### config.mk
export PLATFORM = ihp-sg13g2
export DESIGN_NAME = lfsr_decrypt_seq
export DESIGN_NICKNAME = d
export VERILOG_FILES = /design/src/rtl/lfsr_decrypt_seq.sv
export SDC_FILE = /design/constraint.sdc
export NUM_CORES = 1
export LEC_CHECK = 0
export BUFFER_PORTS_ARGS = -buffer_cell sg13g2_buf_2
export CAP_MARGIN = 0
export CORE_UTILIZATION = 60
export CTS_CLUSTER_SIZE = 7
export DETAILED_ROUTE_END_ITERATION = 10
export MAX_ROUTING_LAYER = Metal4
export PLACE_DENSITY_LB_ADDON = 0.2
export SYNTH_ARGS = -nofsm -noshare
export SYNTH_HDL_FRONTEND = slang
export SYNTH_SLANG_ARGS = --single-unit
### constraint.sdc
create_clock -name clk -period 2.4 [get_ports clk]
set_input_delay 0.48 -clock clk [delete_from_list [all_inputs] [get_ports clk]]
set_output_delay 0.48 -clock clk [all_outputs]
set_load 0.03 [all_outputs]
### src/rtl/lfsr_decrypt_seq.sv
// Sequencer for the LFSR decrypt datapath. Loads the bank of 6 LFSRs, trains a
// candidate mask on a known preamble, picks the matching LFSR (highest index wins),
// then streams decrypted bytes into dat_mem.
// Ports:
//   clk, init (sync active-high reset), start (1-cycle pass request)
//   data_out   : dat_mem read data for raddr (combinational, same cycle)
//   lfsr_state : 6 x 5-bit LFSR states, LFSR i at [5i+4:5i]
//   raddr, waddr, wr_en, data_in : dat_mem control/data
//   load_lfsr, lfsr_en : LFSR bank init/advance
//   sel, busy, done, error : pass result/status
module lfsr_decrypt_seq #(
  parameter logic [7:0]  RD_BASE  = 8'd64,
  parameter logic [7:0]  WR_BASE  = 8'd0,
  parameter int unsigned MSG_LEN  = 64,
  parameter int unsigned PRE_LEN  = 7,
  parameter logic [7:0]  PRE_CHAR = 8'h5F
) (
  input  logic        clk,
  input  logic        init,
  input  logic        start,
  input  logic [7:0]  data_out,
  input  logic [29:0] lfsr_state,
  output logic [7:0]  raddr,
  output logic [7:0]  waddr,
  output logic        wr_en,
  output logic [7:0]  data_in,
  output logic        load_lfsr,
  output logic        lfsr_en,
  output logic [2:0]  sel,
  output logic        busy,
  output logic        done,
  output logic        error
);

  localparam int unsigned N_LFSR = 6;
  localparam int unsigned LW     = 5;
  localparam int unsigned CNT_W  = 9;
  localparam logic [CNT_W-1:0] TRAIN_LAST = CNT_W'(PRE_LEN - 1);
  localparam logic [CNT_W-1:0] RUN_LAST   = CNT_W'(MSG_LEN - PRE_LEN - 1);

  typedef enum logic [2:0] {
    ST_IDLE, ST_LOAD, ST_TRAIN, ST_RUN, ST_FIN, ST_FAIL
  } state_t;

  state_t             state, state_n;
  logic [7:0]         raddr_n, waddr_n;
  logic               wr_en_n, load_n, en_n, busy_n, done_n, error_n;
  logic [2:0]         sel_n;
  logic [N_LFSR-1:0]  cand, cand_n, match, mask;
  logic [CNT_W-1:0]   cnt, cnt_n;
  logic [LW-1:0]      key;

  // Per-LFSR preamble match on the current byte, and keystream of the selected LFSR
  always_comb begin
    match = '0;
    key   = '0;
    for (int i = 0; i < int'(N_LFSR); i++) begin
      match[i] = ((data_out ^ {3'b000, lfsr_state[LW*i +: LW]}) == PRE_CHAR);
      if (sel == 3'(i)) key = lfsr_state[LW*i +: LW];
    end
  end

  assign mask    = cand & match;
  assign data_in = (state == ST_RUN) ? (data_out ^ {3'b000, key}) : 8'h00;

  // Next-state and next registered-output logic
  always_comb begin
    state_n = state;
    raddr_n = raddr;
    waddr_n = waddr;
    cand_n  = cand;
    sel_n   = sel;
    cnt_n   = cnt;
    done_n  = done;
    error_n = error;
    wr_en_n = 1'b0;
    load_n  = 1'b0;
    en_n    = 1'b0;
    busy_n  = 1'b0;
    case (state)
      ST_IDLE, ST_FIN, ST_FAIL: begin
        if (start) begin
          state_n = ST_LOAD;
          raddr_n = RD_BASE;
          waddr_n = WR_BASE;
          cand_n  = '1;
          cnt_n   = '0;
          done_n  = 1'b0;
          error_n = 1'b0;
          load_n  = 1'b1;
          busy_n  = 1'b1;
        end
      end
      ST_LOAD: begin
        state_n = ST_TRAIN;
        raddr_n = RD_BASE;
        cnt_n   = '0;
        en_n    = 1'b1;
        busy_n  = 1'b1;
      end
      ST_TRAIN: begin
        cand_n = mask;
        if (cnt == TRAIN_LAST) begin
          cnt_n = '0;
          if (mask == '0) begin
            state_n = ST_FAIL;
            done_n  = 1'b1;
            error_n = 1'b1;
          end else begin
            // Highest set bit wins
            for (int i = 0; i < int'(N_LFSR); i++) begin
              if (mask[i]) sel_n = 3'(i);
            end
            state_n = ST_RUN;
            raddr_n = raddr + 8'd1;
            wr_en_n = 1'b1;
            en_n    = 1'b1;
            busy_n  = 1'b1;
          end
        end else begin
          cnt_n   = cnt + CNT_W'(1);
          raddr_n = raddr + 8'd1;
          en_n    = 1'b1;
          busy_n  = 1'b1;
        end
      end
      ST_RUN: begin
        if (cnt == RUN_LAST) begin
          state_n = ST_FIN;
          done_n  = 1'b1;
        end else begin
          cnt_n   = cnt + CNT_W'(1);
          raddr_n = raddr + 8'd1;
          waddr_n = waddr + 8'd1;
          wr_en_n = 1'b1;
          en_n    = 1'b1;
          busy_n  = 1'b1;
        end
      end
      default: state_n = ST_IDLE;
    endcase
  end

  // State and output registers
  always_ff @(posedge clk) begin
    if (init) begin
      state     <= ST_IDLE;
      raddr     <= RD_BASE;
      waddr     <= WR_BASE;
      wr_en     <= 1'b0;
      load_lfsr <= 1'b0;
      lfsr_en   <= 1'b0;
      busy      <= 1'b0;
      done      <= 1'b0;
      error     <= 1'b0;
      sel       <= '0;
      cand      <= '1;
      cnt       <= '0;
    end else begin
      state     <= state_n;
      raddr     <= raddr_n;
      waddr     <= waddr_n;
      wr_en     <= wr_en_n;
      load_lfsr <= load_n;
      lfsr_en   <= en_n;
      busy      <= busy_n;
      done      <= done_n;
      error     <= error_n;
      sel       <= sel_n;
      cand      <= cand_n;
      cnt       <= cnt_n;
    end
  end

endmodule

Word-level counts from Yosys, hierarchy flattened
Index checks and enable logic that the tools add are counted.
{"block": "op_classes", "n_addsub": 3, "n_eq_ne": 24, "n_mux": 46, "n_bitwise": 10, "n_reduce_logical": 18}
{"op": "two-way mux 8 bit", "n": 7}
{"op": "bitwise XOR 8 x 5 -> 8 bit", "n": 7}
{"op": "== test 8 x 7 -> 1 bit (second input constant)", "n": 6}
{"op": "case mux 9 bit (4 select lines)", "n": 1}
{"op": "case mux 8 bit (4 select lines)", "n": 1}
{"op": "two-way mux 3 bit", "n": 10}
{"op": "two-way mux 5 bit", "n": 6}
{"op": "two-way mux 9 bit", "n": 3}
{"op": "adder 8 x 1 -> 8 bit (second input constant)", "n": 2}
{"op": "case mux 8 bit (2 select lines)", "n": 1}
{"op": "== test 3 x 2 -> 1 bit (second input constant)", "n": 4}
{"op": "== test 3 bit (second input constant)", "n": 4}
{"op": "case mux 3 bit (4 select lines)", "n": 1}
{"op": "case mux 6 bit (2 select lines)", "n": 1}
{"op": "AND reduction 4 bit", "n": 3}
{"op": "adder 9 x 1 -> 9 bit (second input constant)", "n": 1}
{"op": "== test 9 x 3 -> 1 bit (second input constant)", "n": 1}
{"op": "== test 9 x 6 -> 1 bit (second input constant)", "n": 1}
{"op": "two-way mux 1 bit", "n": 9}
{"op": "AND reduction 3 bit", "n": 3}
{"op": "!= test 2 bit (second input constant)", "n": 4}
{"op": "bitwise AND 6 bit", "n": 1}
{"op": "== test 3 x 1 -> 1 bit (second input constant)", "n": 2}
{"op": "logical NOT 3 bit", "n": 2}
{"op": "other kinds (16)", "n": 20}
{"block": "totals", "register_bits": 43, "inputBits": 41, "word_cells": 113}

Longest topological paths before layout
Gate-level depths: netlist of the first run.
{"block": "logic_depth", "depth_word": 9, "ltp_mapped": 9}

Least setup slack after synthesis of the first run
OpenSTA, ideal clock, no wires.
{"block": "synth_timing", "path_kind": "register -> output", "from": "reg sel[2]", "to": "out data_in[2]", "arrival_time_ps": 1158, "required_ps": 1920, "slack_ps": 762, "stages_incl_launch_ff": 7, "path_buffers": 1, "path_cell_list": "dfrbpq_1 buf_1 mux2_1 a221oi_1 a21oi_1 xnor2_1 nor2_1"}
{"block": "synth_between", "elab_chain_len": 9}
{"element": "from (decl)", "line": "29", "text": "output logic [2:0] sel,"}
{"element": "from (signal assigned)", "line": "169", "text": "sel <= sel_n;"}
{"element": "logical NOT 3 bit", "line": "59", "text": "if (sel == 3'(i)) key = lfsr_state[LW*i +: LW];"}
{"element": "two-way mux 5 bit (5 in series)", "line": "59"}
{"element": "two-way mux 5 bit (*)", "line": "59"}
{"element": "bitwise XOR 8 x 5 -> 8 bit (*)", "line": "64", "text": "assign data_in = (state == ST_RUN) ? (data_out ^ {3'b000, key}) : 8'h00;"}
{"element": "two-way mux 8 bit (*)", "line": "64"}
{"element": "to (decl)", "line": "26", "text": "output logic [7:0] data_in,"}
Mark *: on every way between the ends. The rest lies on a longest branch, timed or not.

Worst setup path after layout of the first run
{"block": "layout_timing", "from": "reg sel[2]", "to": "out data_in[0]"}
The elaborated chain is that of the path after synthesis.

==> metrics.yaml, run 1 <==
status:
  status: "completed"
yosys:
  synth_area_um2: 5400
  synthTopCellsByArea: "dfrbpq_1 39%, xor2_1 8.9%, nor2_1 5.4%"
  avgSynthCellArea_um2: 15.4
  ys.flop_type: "dfrbpq_1"
  synth_area_leader_cell: "dfrbpq_1"
  synth_cell_types: 34
  ys_seq_area_share_pct: 39.0
  syn_inst: 351
  yosysWarnings: 1
  synth_top_area_share_pct: 39.0
  yosys_register_bits: 43
floorplan:
  io_pins: 74
  die_x_um: 130
  taps: 0
  core_um2: 8580
  fp.dieArea_um2: 16900
  rows: 24
  die_y_um: 130
  initial_utilization_pct: 62.9
global_routing:
  grt_pass1_vias: 2889
  antenna_found_initial: 0
  grt_usage_pct: 12.4
  overflow: 0
  grt_pass1_wl_mm: 17.4
  grt_max_degree: 9
placement:
  numPortBuffers: 73
  hpwl_mm: 8.91
  gp_congestion: 0.667
clock_network:
  cts_setup_buffers: 0
  cts_buffer_depth: 2
  cts_tree: "done"
  htreeDepth: 3
  clk_pin_slew_ns: 0.05
  numCtsBuffers: 9
  cts.repair.resized: 0
  cts_sinks: 43
  cts-root-buf: "buf_4"
  cts_hold_buf: 0
  clk_latency_ns: 0.23
drt:
  finalWirelength_mm: 10.8
  viasPerCell: 5.84
  wl_per_cell_um: 22.9
  first_pass_iters: 4
  drc: 0
  drt_iter0_markers: 209
  ant_nets: 0
  vias: 2770
critical_path:
  crit_fanout: 8
  arrival_ns: 1.47
  critPathBufInv: 2
  crit_slowest_cell: "nor2_1"
  crit_family: "simple AND/OR/NAND/NOR gates"
  start_kind: "flop"
  timing.critical_path.cells: "buf_1 > nor2_1 > a221oi_1 > a21oi_1 > xnor2_1 > nor2_1 > buf_2"
  required_ns: 1.92
  critPathMaxStageDelay_ns: 0.30
  critPathMostFrequentCell: "nor2_1"
  cp-end-kind: "output port"
  crit_type: "flop to output port"
pwr:
  ir_drop_mv: 4.10
  power_leakage_uw: 0.167
  power_per_cell_area_nw_per_um2: 248
timing:
  worstMarginPinSlew_ns: 0.438
  slew_headroom_pct: 82.5
  worst_clock_skew_ns: 0.00515
  period_share_pct: 81.2
  drv_fanout: 0
  rsz0062_at_grt: "no"
  period_needed_ns: 1.95
  max_freq_ghz: 0.513
  finalHoldViolCount: 0
  setup_viol: 0
  hold_ws_ns: 0.304
  finalSetupTns_ns: 0
  maxSlewViolCount: 0
finish:
  layout.nets: 512
  multiInputGateArea_um2: 3060
  syn2layout_area_growth_pct: 18.8
  seq_area_um2: 2110
  final_common_cell: "buf_2"
  layout_common_cells: "73 x buf_2, 43 x dfrbpq_1, 43 x tiehi"
  num_antenna_cells: 0
  fill_cells: 409
  fin_util_pct: 74.8
  drive_gt1_share_pct: 18.1
flow_run:
  drv_cap: 0
min_path:
  hold_class: "flop to flop"
## power breakdown
part           switching (uW)  internal [uW]  total, uW
Sequential               17.7            999       1020
Combinational             164            103        267
Clock                     161            144        305
Total                     342           1250       1590
## final timing paths
kind	startpoint	end	slack, ns	cells after the start
setup / recovery	sel[2]	data_in[0]	0.45	7
hold reg to reg	done	done	0.30	2
setup reg to reg	cnt[6]	raddr[5]	0.68	7
hold / removal	done	done	0.30	2
## cell families (layout without fill, tap and decap cells)
| kind of cell | count (synthesis) | after routing | share of synthesized area [%] |
|---|---|---|---|
| buffers and inverters | 25 | 106 | 4.20 |
| XOR/XNOR | 50 | 50 | 13.4 |
| AND/OR/NAND/NOR | 158 | 158 | 26.5 |
| flip-flops | 43 | 43 | 39.0 |
| other | 1 | 43 | 0.134 |
| AO/OA/AOI/OAI | 61 | 61 | 11.6 |
| multiplexers | 13 | 13 | 5.11 |
## cells in the mapped netlist, types with 2 or more instances
library cell / number
nand3b_1: 2
mux2_1: 11
or2_1: 5
and4_1: 8
or4_1: 4
buf_2: 2
xnor2_1: 17
a22oi_1: 11
o21ai_1: 17
a21oi_1: 21
a21o_1: 6
inv_1: 11
nand2b_1: 12
nand4_1: 5
a221oi_1: 6
nand3_1: 12
nand2_1: 34
buf_4: 4
and3_1: 3
mux4_1: 2
nor4_1: 7
nor3_1: 5
nor2b_1: 4
and2_1: 13
buf_8: 2
xor2_1: 33
buf_1: 6
dfrbpq_1: 43
nor2_1: 40
## through the flow
| stage | instance area, um^2 | total power [uW] | cells | setup WS, ns |
|---|---|---|---|---|
| finish | 6410 | 1590 | 474 | 0.452 |
| floorplan | 5700 | 1220 | 393 | 0.762 |
| global route | 6410 | 1650 | 474 | 0.312 |
| global placement | 6260 | 1290 | 460 | 0.588 |
| CTS | 6410 | 1590 | 474 | 0.449 |
| detailed placement | 6260 | 1290 | 460 | 0.547 |
## worst reg2reg max path, stage by stage (launching register included)
cell and delay (ns):
dfrbpq_1 0.22, nor4_1 0.27, nand3_1 0.23, a21oi_1 0.16, nand4_1 0.11, o21ai_1 0.38
a21oi_1 0.11, a21o_1 0.13
## layout make-up
| type | instances | share of cell area, % |
|---|---|---|
| multi-input cells | 282 | 47.7 |
| clock inverters | 5 | 0.424 |
| repair buffers | 81 | 11.2 |
| clock buffers | 9 | 2.04 |
| flip-flops and latches | 43 | 32.8 |
| inverters | 11 | 0.934 |
| tie cells | 43 | 4.87 |
## state kept, by name, indices dropped and copies added, names as in the netlist
name       flops
lfsr_en        1
sel            3
load_lfsr      1
state          3
busy           1
raddr          8
waddr          8
error          1
cand           6
cnt            9
wr_en          1
done           1
## metal layers
| metal | wire length (um) | track usage (%) |
|---|---|---|
| Metal2 | 5960 | 22.8 |
| Metal3 | 4600 | 13.5 |
| Metal4 | 264 | 0.413 |
| Metal5 | 0 | - |
Power figures use the tool's default switching activity.
==> run 2, diff against run 1 <==
--- a/config.mk
+++ b/config.mk
@@ -7,7 +7,7 @@
 export LEC_CHECK = 0
 export BUFFER_PORTS_ARGS = -buffer_cell sg13g2_buf_2
 export CAP_MARGIN = 0
-export CORE_UTILIZATION = 60
+export CORE_UTILIZATION = 50
 export CTS_CLUSTER_SIZE = 7
 export DETAILED_ROUTE_END_ITERATION = 10
 export MAX_ROUTING_LAYER = Metal4
==> constraint.sdc (replaced) <==
create_clock -name clk -period 1.75 [get_ports clk]
set_input_delay 0.35 -clock clk [delete_from_list [all_inputs] [get_ports clk]]
set_output_delay 0.35 -clock clk [all_outputs]
set_load 0.03 [all_outputs]
==> metrics.yaml, run 2 (same netlist as run 1, synthesis figures left out) <==
status:
  status: "completed"
global_routing:
  grt_util_metal2_pct: 21.2
  antenna_found_initial: 0
  grt-busiest-layer: "Metal2"
  use_metal4_pct: 0
  grt_pass1_vias: 2820
  grt_max_degree: 9
  grt_usage_pct: 11.3
  metal3_usage_pct: 12.3
  overflow: 0
  grt_pass1_wl_mm: 17.7
clock_network:
  numCtsBuffers: 9
  clk_latency_ns: 0.23
  cts-root-buf: "buf_4"
  cts_buffer_depth: 2
  htreeDepth: 3
  cts_sinks: 43
  clk_pin_slew_ns: 0.05
  cts_tree: "done"
finish:
  top_register: "cnt"
  reg_top3: "cnt: 9 flops, raddr: 8 flops, waddr: 8 flops"
  syn2layout_area_growth_pct: 21.3
  fill_cells: 574
  stdcell_area_um2: 6550
  seq_area_um2: 2110
  largest_reg_flops: 9
  final_common_cell: "buf_2"
  layout_common_cells: "74 x buf_2, 43 x dfrbpq_1, 43 x tiehi"
  layout.nets: 525
  drive_gt1_share_pct: 18.5
  num_antenna_cells: 0
  multiInputGateArea_um2: 3060
pwr:
  p_total_uw: 2200
  p_int_uw: 1720
  power_per_cell_area_nw_per_um2: 335
  ir_drop_mv: 4.60
  p_sw_uw: 476
  power_leakage_uw: 0.277
  netSwitchingFraction_pct: 21.7
  clockPowerShare_pct: 19.2
  p_seq_share_pct: 63.5
  combPwrFrac_pct: 17.2
critical_path:
  crit_fanout: 7
  crit_type: "flop to output port"
  r2r_start: "cnt[0]"
  required_ns: 1.40
  start_kind: "flop"
  cp-end-kind: "output port"
  critPathLaunch: "sel[2]"
  rr_worst_depth: 7
  arrival_ns: 1.28
placement:
  pre_cts_ws_ns: 0.0306
  numPortBuffers: 73
  place_area_um2: 6350
  gp_congestion: 0.624
  hpwl_mm: 9.02
timing:
  period_share_pct: 92.9
  maxSlewViolCount: 0
  max_freq_ghz: 0.615
  period_needed_ns: 1.63
  drv_fanout: 0
  finalSetupTns_ns: 0
  slew_headroom_pct: 88.0
  finalHoldViolCount: 0
  worst_clock_skew_ns: 0.0103
  worstMarginPinSlew_ns: 0.302
  fin_ws_ns: 0.124
  setup_viol: 0
drt:
  drt_iter0_markers: 186
  finalWirelength_mm: 11.1
  viasPerCell: 5.68
  first_pass_iters: 4
  wl_per_cell_um: 22.7
  wl_metal2_mm: 6.14
  wl_metal3_mm: 4.64
  vias: 2764
  ant_nets: 0
  wl_metal4_um: 287
  drc: 0
floorplan:
  die_x_um: 139
  rows: 27
  taps: 0
  io_pins: 74
  die_y_um: 139
  core_um2: 10500
  initial_utilization_pct: 51.2
  fp.dieArea_um2: 19300
min_path:
  hold_depth: 2
  hold_path.startpoint: "init"
  hold_class: "input port to flop"
flow_run:
  drv_cap: 0
## run 2: cell count changes in the layout (fill, tap and decap cells not counted)
cell / change
nor2_1: -1
nor2_2: +1
buf_8: +2
buf_2: +1
buf_1: +10
## run 2: cell type report
cell class,count,area share (%)
multi-input combinational,282,46.8
clock inverter,5,0.416
inverter,11,0.915
tie,43,4.77
timing repair buffer,94,13.0
clock buffer,9,2.00
sequential,43,32.2
## run 2: power groups by stage
stage               Sequential [uW]  Clock (uW)  Combinational, uW
finish                         1390         422                379
global route                   1400         476                421
CTS                            1390         441                370
detailed placement             1410           0                369
global placement               1410           0                364
floorplan                      1420           0                247
## run 2: layer usage
layer / share of wire [%] / vias up
Metal1: - / 1474
Metal2: 55 / 1236
Metal3: 42 / 54
Metal4: 2.6 / 0
Metal5: 0 / -
## run 2: critical path: stages, from the launching register on
cell	delay [ns]
dfrbpq_1	0.26
buf_8	0.13
mux2_1	0.16
a221oi_1	0.14
a21oi_1	0.07
xnor2_1	0.11
nor2_1	0.06
buf_2	0.12
## run 2: path summary, 6_finish.rpt
kind | end | slack, ns
hold / removal | cnt[1] | 0.28
setup / recovery | data_in[0] | 0.12
hold reg to reg | done | 0.30
setup reg to reg | raddr[6] | 0.25
## run 2: metrics by stage
step | util, % | hold WS (ns) | cells
after floorplan | - | 0.289 | 393
after global placement | 60.3 | 0.288 | 472
after detailed placement | 60.3 | 0.288 | 472
after CTS | 61.8 | 0.265 | 486
after global routing | 62.2 | 0.255 | 487
final | 62.2 | 0.280 | 487
## run 2: timing repair
action                     CTS  global route
setup buffers                0             1
resized for setup            0             3
hold buffers                 0             0
setup endpoints to repair    0            11
==> run 3, diff against run 2 <==
==> config.mk (replaced) <==
export PLATFORM = ihp-sg13g2
export DESIGN_NAME = lfsr_decrypt_seq
export DESIGN_NICKNAME = d
export VERILOG_FILES = /design/src/rtl/lfsr_decrypt_seq.sv
export SDC_FILE = /design/constraint.sdc
export NUM_CORES = 1
export LEC_CHECK = 0
export CAP_MARGIN = 0
export CORE_UTILIZATION = 57
export CTS_CLUSTER_SIZE = 7
export DETAILED_ROUTE_END_ITERATION = 10
export DONT_BUFFER_PORTS = 1
export MAX_ROUTING_LAYER = Metal4
export PLACE_DENSITY_LB_ADDON = 0.25
export SYNTH_ARGS = -nofsm -noshare
export SYNTH_HDL_FRONTEND = slang
export SYNTH_SLANG_ARGS = --single-unit
==> metrics.yaml, run 3 (same netlist as run 1, synthesis figures left out) <==
critical_path:
  reg2reg_slack_ns: 0.12
  critPathBufInv: 3
  timing.critical_path.cells: "inv_1 > buf_1 > a221oi_1 > a21oi_1 > xnor2_1 > nor2_1 > buf_4"
  critPathMaxStageDelay_ns: 0.25
  crit_fanout: 8
  start_kind: "flop"
  crit_family: "buffers and inverters"
  required_ns: 1.40
  arrival_ns: 1.28
  crit_slowest_cell: "dfrbpq_2"
  crit_type: "flop to output port"
  cp-end-kind: "output port"
min_path:
  hold_class: "input port to flop"
drt:
  ant_nets: 0
  finalWirelength_mm: 10.4
  drt_iter0_markers: 218
  viasPerCell: 6.13
  wl_metal3_mm: 4.34
  first_pass_iters: 4
  wl_per_cell_um: 25.2
  wl_metal4_um: 269
  wl_metal2_mm: 5.79
  vias: 2530
  drc: 0
pwr:
  combPwrFrac_pct: 13.9
  power_leakage_uw: 0.227
  p_seq_share_pct: 66.3
  ir_drop_mv: 3.88
  p_int_uw: 1680
  netSwitchingFraction_pct: 20.8
  power_per_cell_area_nw_per_um2: 362
  clockPowerShare_pct: 19.8
  p_sw_uw: 442
clock_network:
  numCtsBuffers: 9
  cts_sinks: 43
  cts_setup_buffers: 0
  cts_hold_buf: 0
  clk_latency_ns: 0.23
  cts_tree: "done"
  cts_buffer_depth: 2
  cts-root-buf: "buf_4"
  clk_pin_slew_ns: 0.04
  htreeDepth: 3
timing:
  worst_clock_skew_ns: 0.00978
  hold_ws_ns: 0.174
  period_needed_ns: 1.63
  finalHoldViolCount: 0
  maxSlewViolCount: 0
  max_freq_ghz: 0.613
  setup_viol: 0
  period_share_pct: 93.3
  rsz0062_at_grt: "no"
  drv_fanout: 0
  finalSetupTns_ns: 0
  slew_headroom_pct: 83.6
  worstMarginPinSlew_ns: 0.410
global_routing:
  grt_pass1_wl_mm: 16.8
  grt_pass1_vias: 2576
  grt_usage_pct: 11.8
  antenna_found_initial: 0
  overflow: 0
  grt_max_degree: 13
floorplan:
  die_y_um: 132
  taps: 0
  initial_utilization_pct: 58.9
  io_pins: 74
  rows: 25
  die_x_um: 132
  fp.dieArea_um2: 17500
  core_um2: 9160
finish:
  fill_cells: 477
  drive_gt1_share_pct: 5.33
  top_register: "cnt"
  syn2layout_area_growth_pct: 8.97
  layout.nets: 451
  num_antenna_cells: 0
  final_common_cell: "tiehi"
  reg_top3: "cnt: 9 flops, raddr: 8 flops, waddr: 8 flops"
  layout_common_cells: "43 x tiehi, 41 x dfrbpq_1, 39 x nor2_1"
  largest_reg_flops: 9
placement:
  hpwl_mm: 8.60
  numPortBuffers: 0
  gp_congestion: 0.575
flow_run:
  drv_cap: 0
status:
  status: "completed"
[run 3: cell types whose count changed in the layout (fill, tap and decap cells not counted), sizes merged]
cell  change
buf      -74
[run 3: routing by layer]
metal / global-route usage, % / part of all wire, %
Metal4: 0 / 2.6
Metal5: - / 0
Metal2: 22.8 / 56
Metal3: 12.5 / 42
[run 3: final timing paths]
path            from          to  depth (start not counted)
min             init      sel[2]                          1
max reg2reg   cnt[6]    raddr[6]                          7
min reg2reg  cand[3]     cand[3]                          2
max           sel[1]  data_in[0]                          7
[run 3: metrics by stage]
| stage | setup WS (ns) | power, uW | utilization, % | instances | instance area [um^2] |
|---|---|---|---|---|---|
| finish | 0.117 | 2130 | 64.2 | 413 | 5880 |
| global route | 0.00682 | 2210 | 64.2 | 413 | 5880 |
| CTS | 0.0385 | 2130 | 64.0 | 413 | 5870 |
| detailed placement | 0.0938 | 1710 | 62.3 | 399 | 5700 |
| global placement | 0.108 | 1710 | 62.3 | 399 | 5700 |
| floorplan | 0.242 | 1670 | - | 393 | 5700 |
[run 3: power by group through the flow]
| stage | Clock [uW] | Sequential (uW) | Combinational (uW) |
|---|---|---|---|
| 2_1_floorplan | 0 | 1420 | 247 |
| 3_3_place_gp | 0 | 1430 | 284 |
| 3_5_place_dp | 0 | 1430 | 288 |
| 4_1_cts | 431 | 1410 | 289 |
| 5_1_grt | 467 | 1410 | 330 |
| 6_report | 421 | 1410 | 296 |
[run 3: cell type report]
cell class                 instances  area (um^2)  area share (%)
inverter                          11         59.9            1.02
clock inverter                     5         27.2           0.463
clock buffer                       9          131            2.22
timing repair buffer              20          171            2.90
tie                               43          312            5.31
sequential                        43         2110            35.9
multi-input combinational        282         3070            52.2
[run 3: timing repair]
action,in CTS,in global routing
gates cloned,0,0
setup endpoints to repair,5,9
pin swaps,0,0
resized for setup,2,3
hold endpoints to repair,0,0
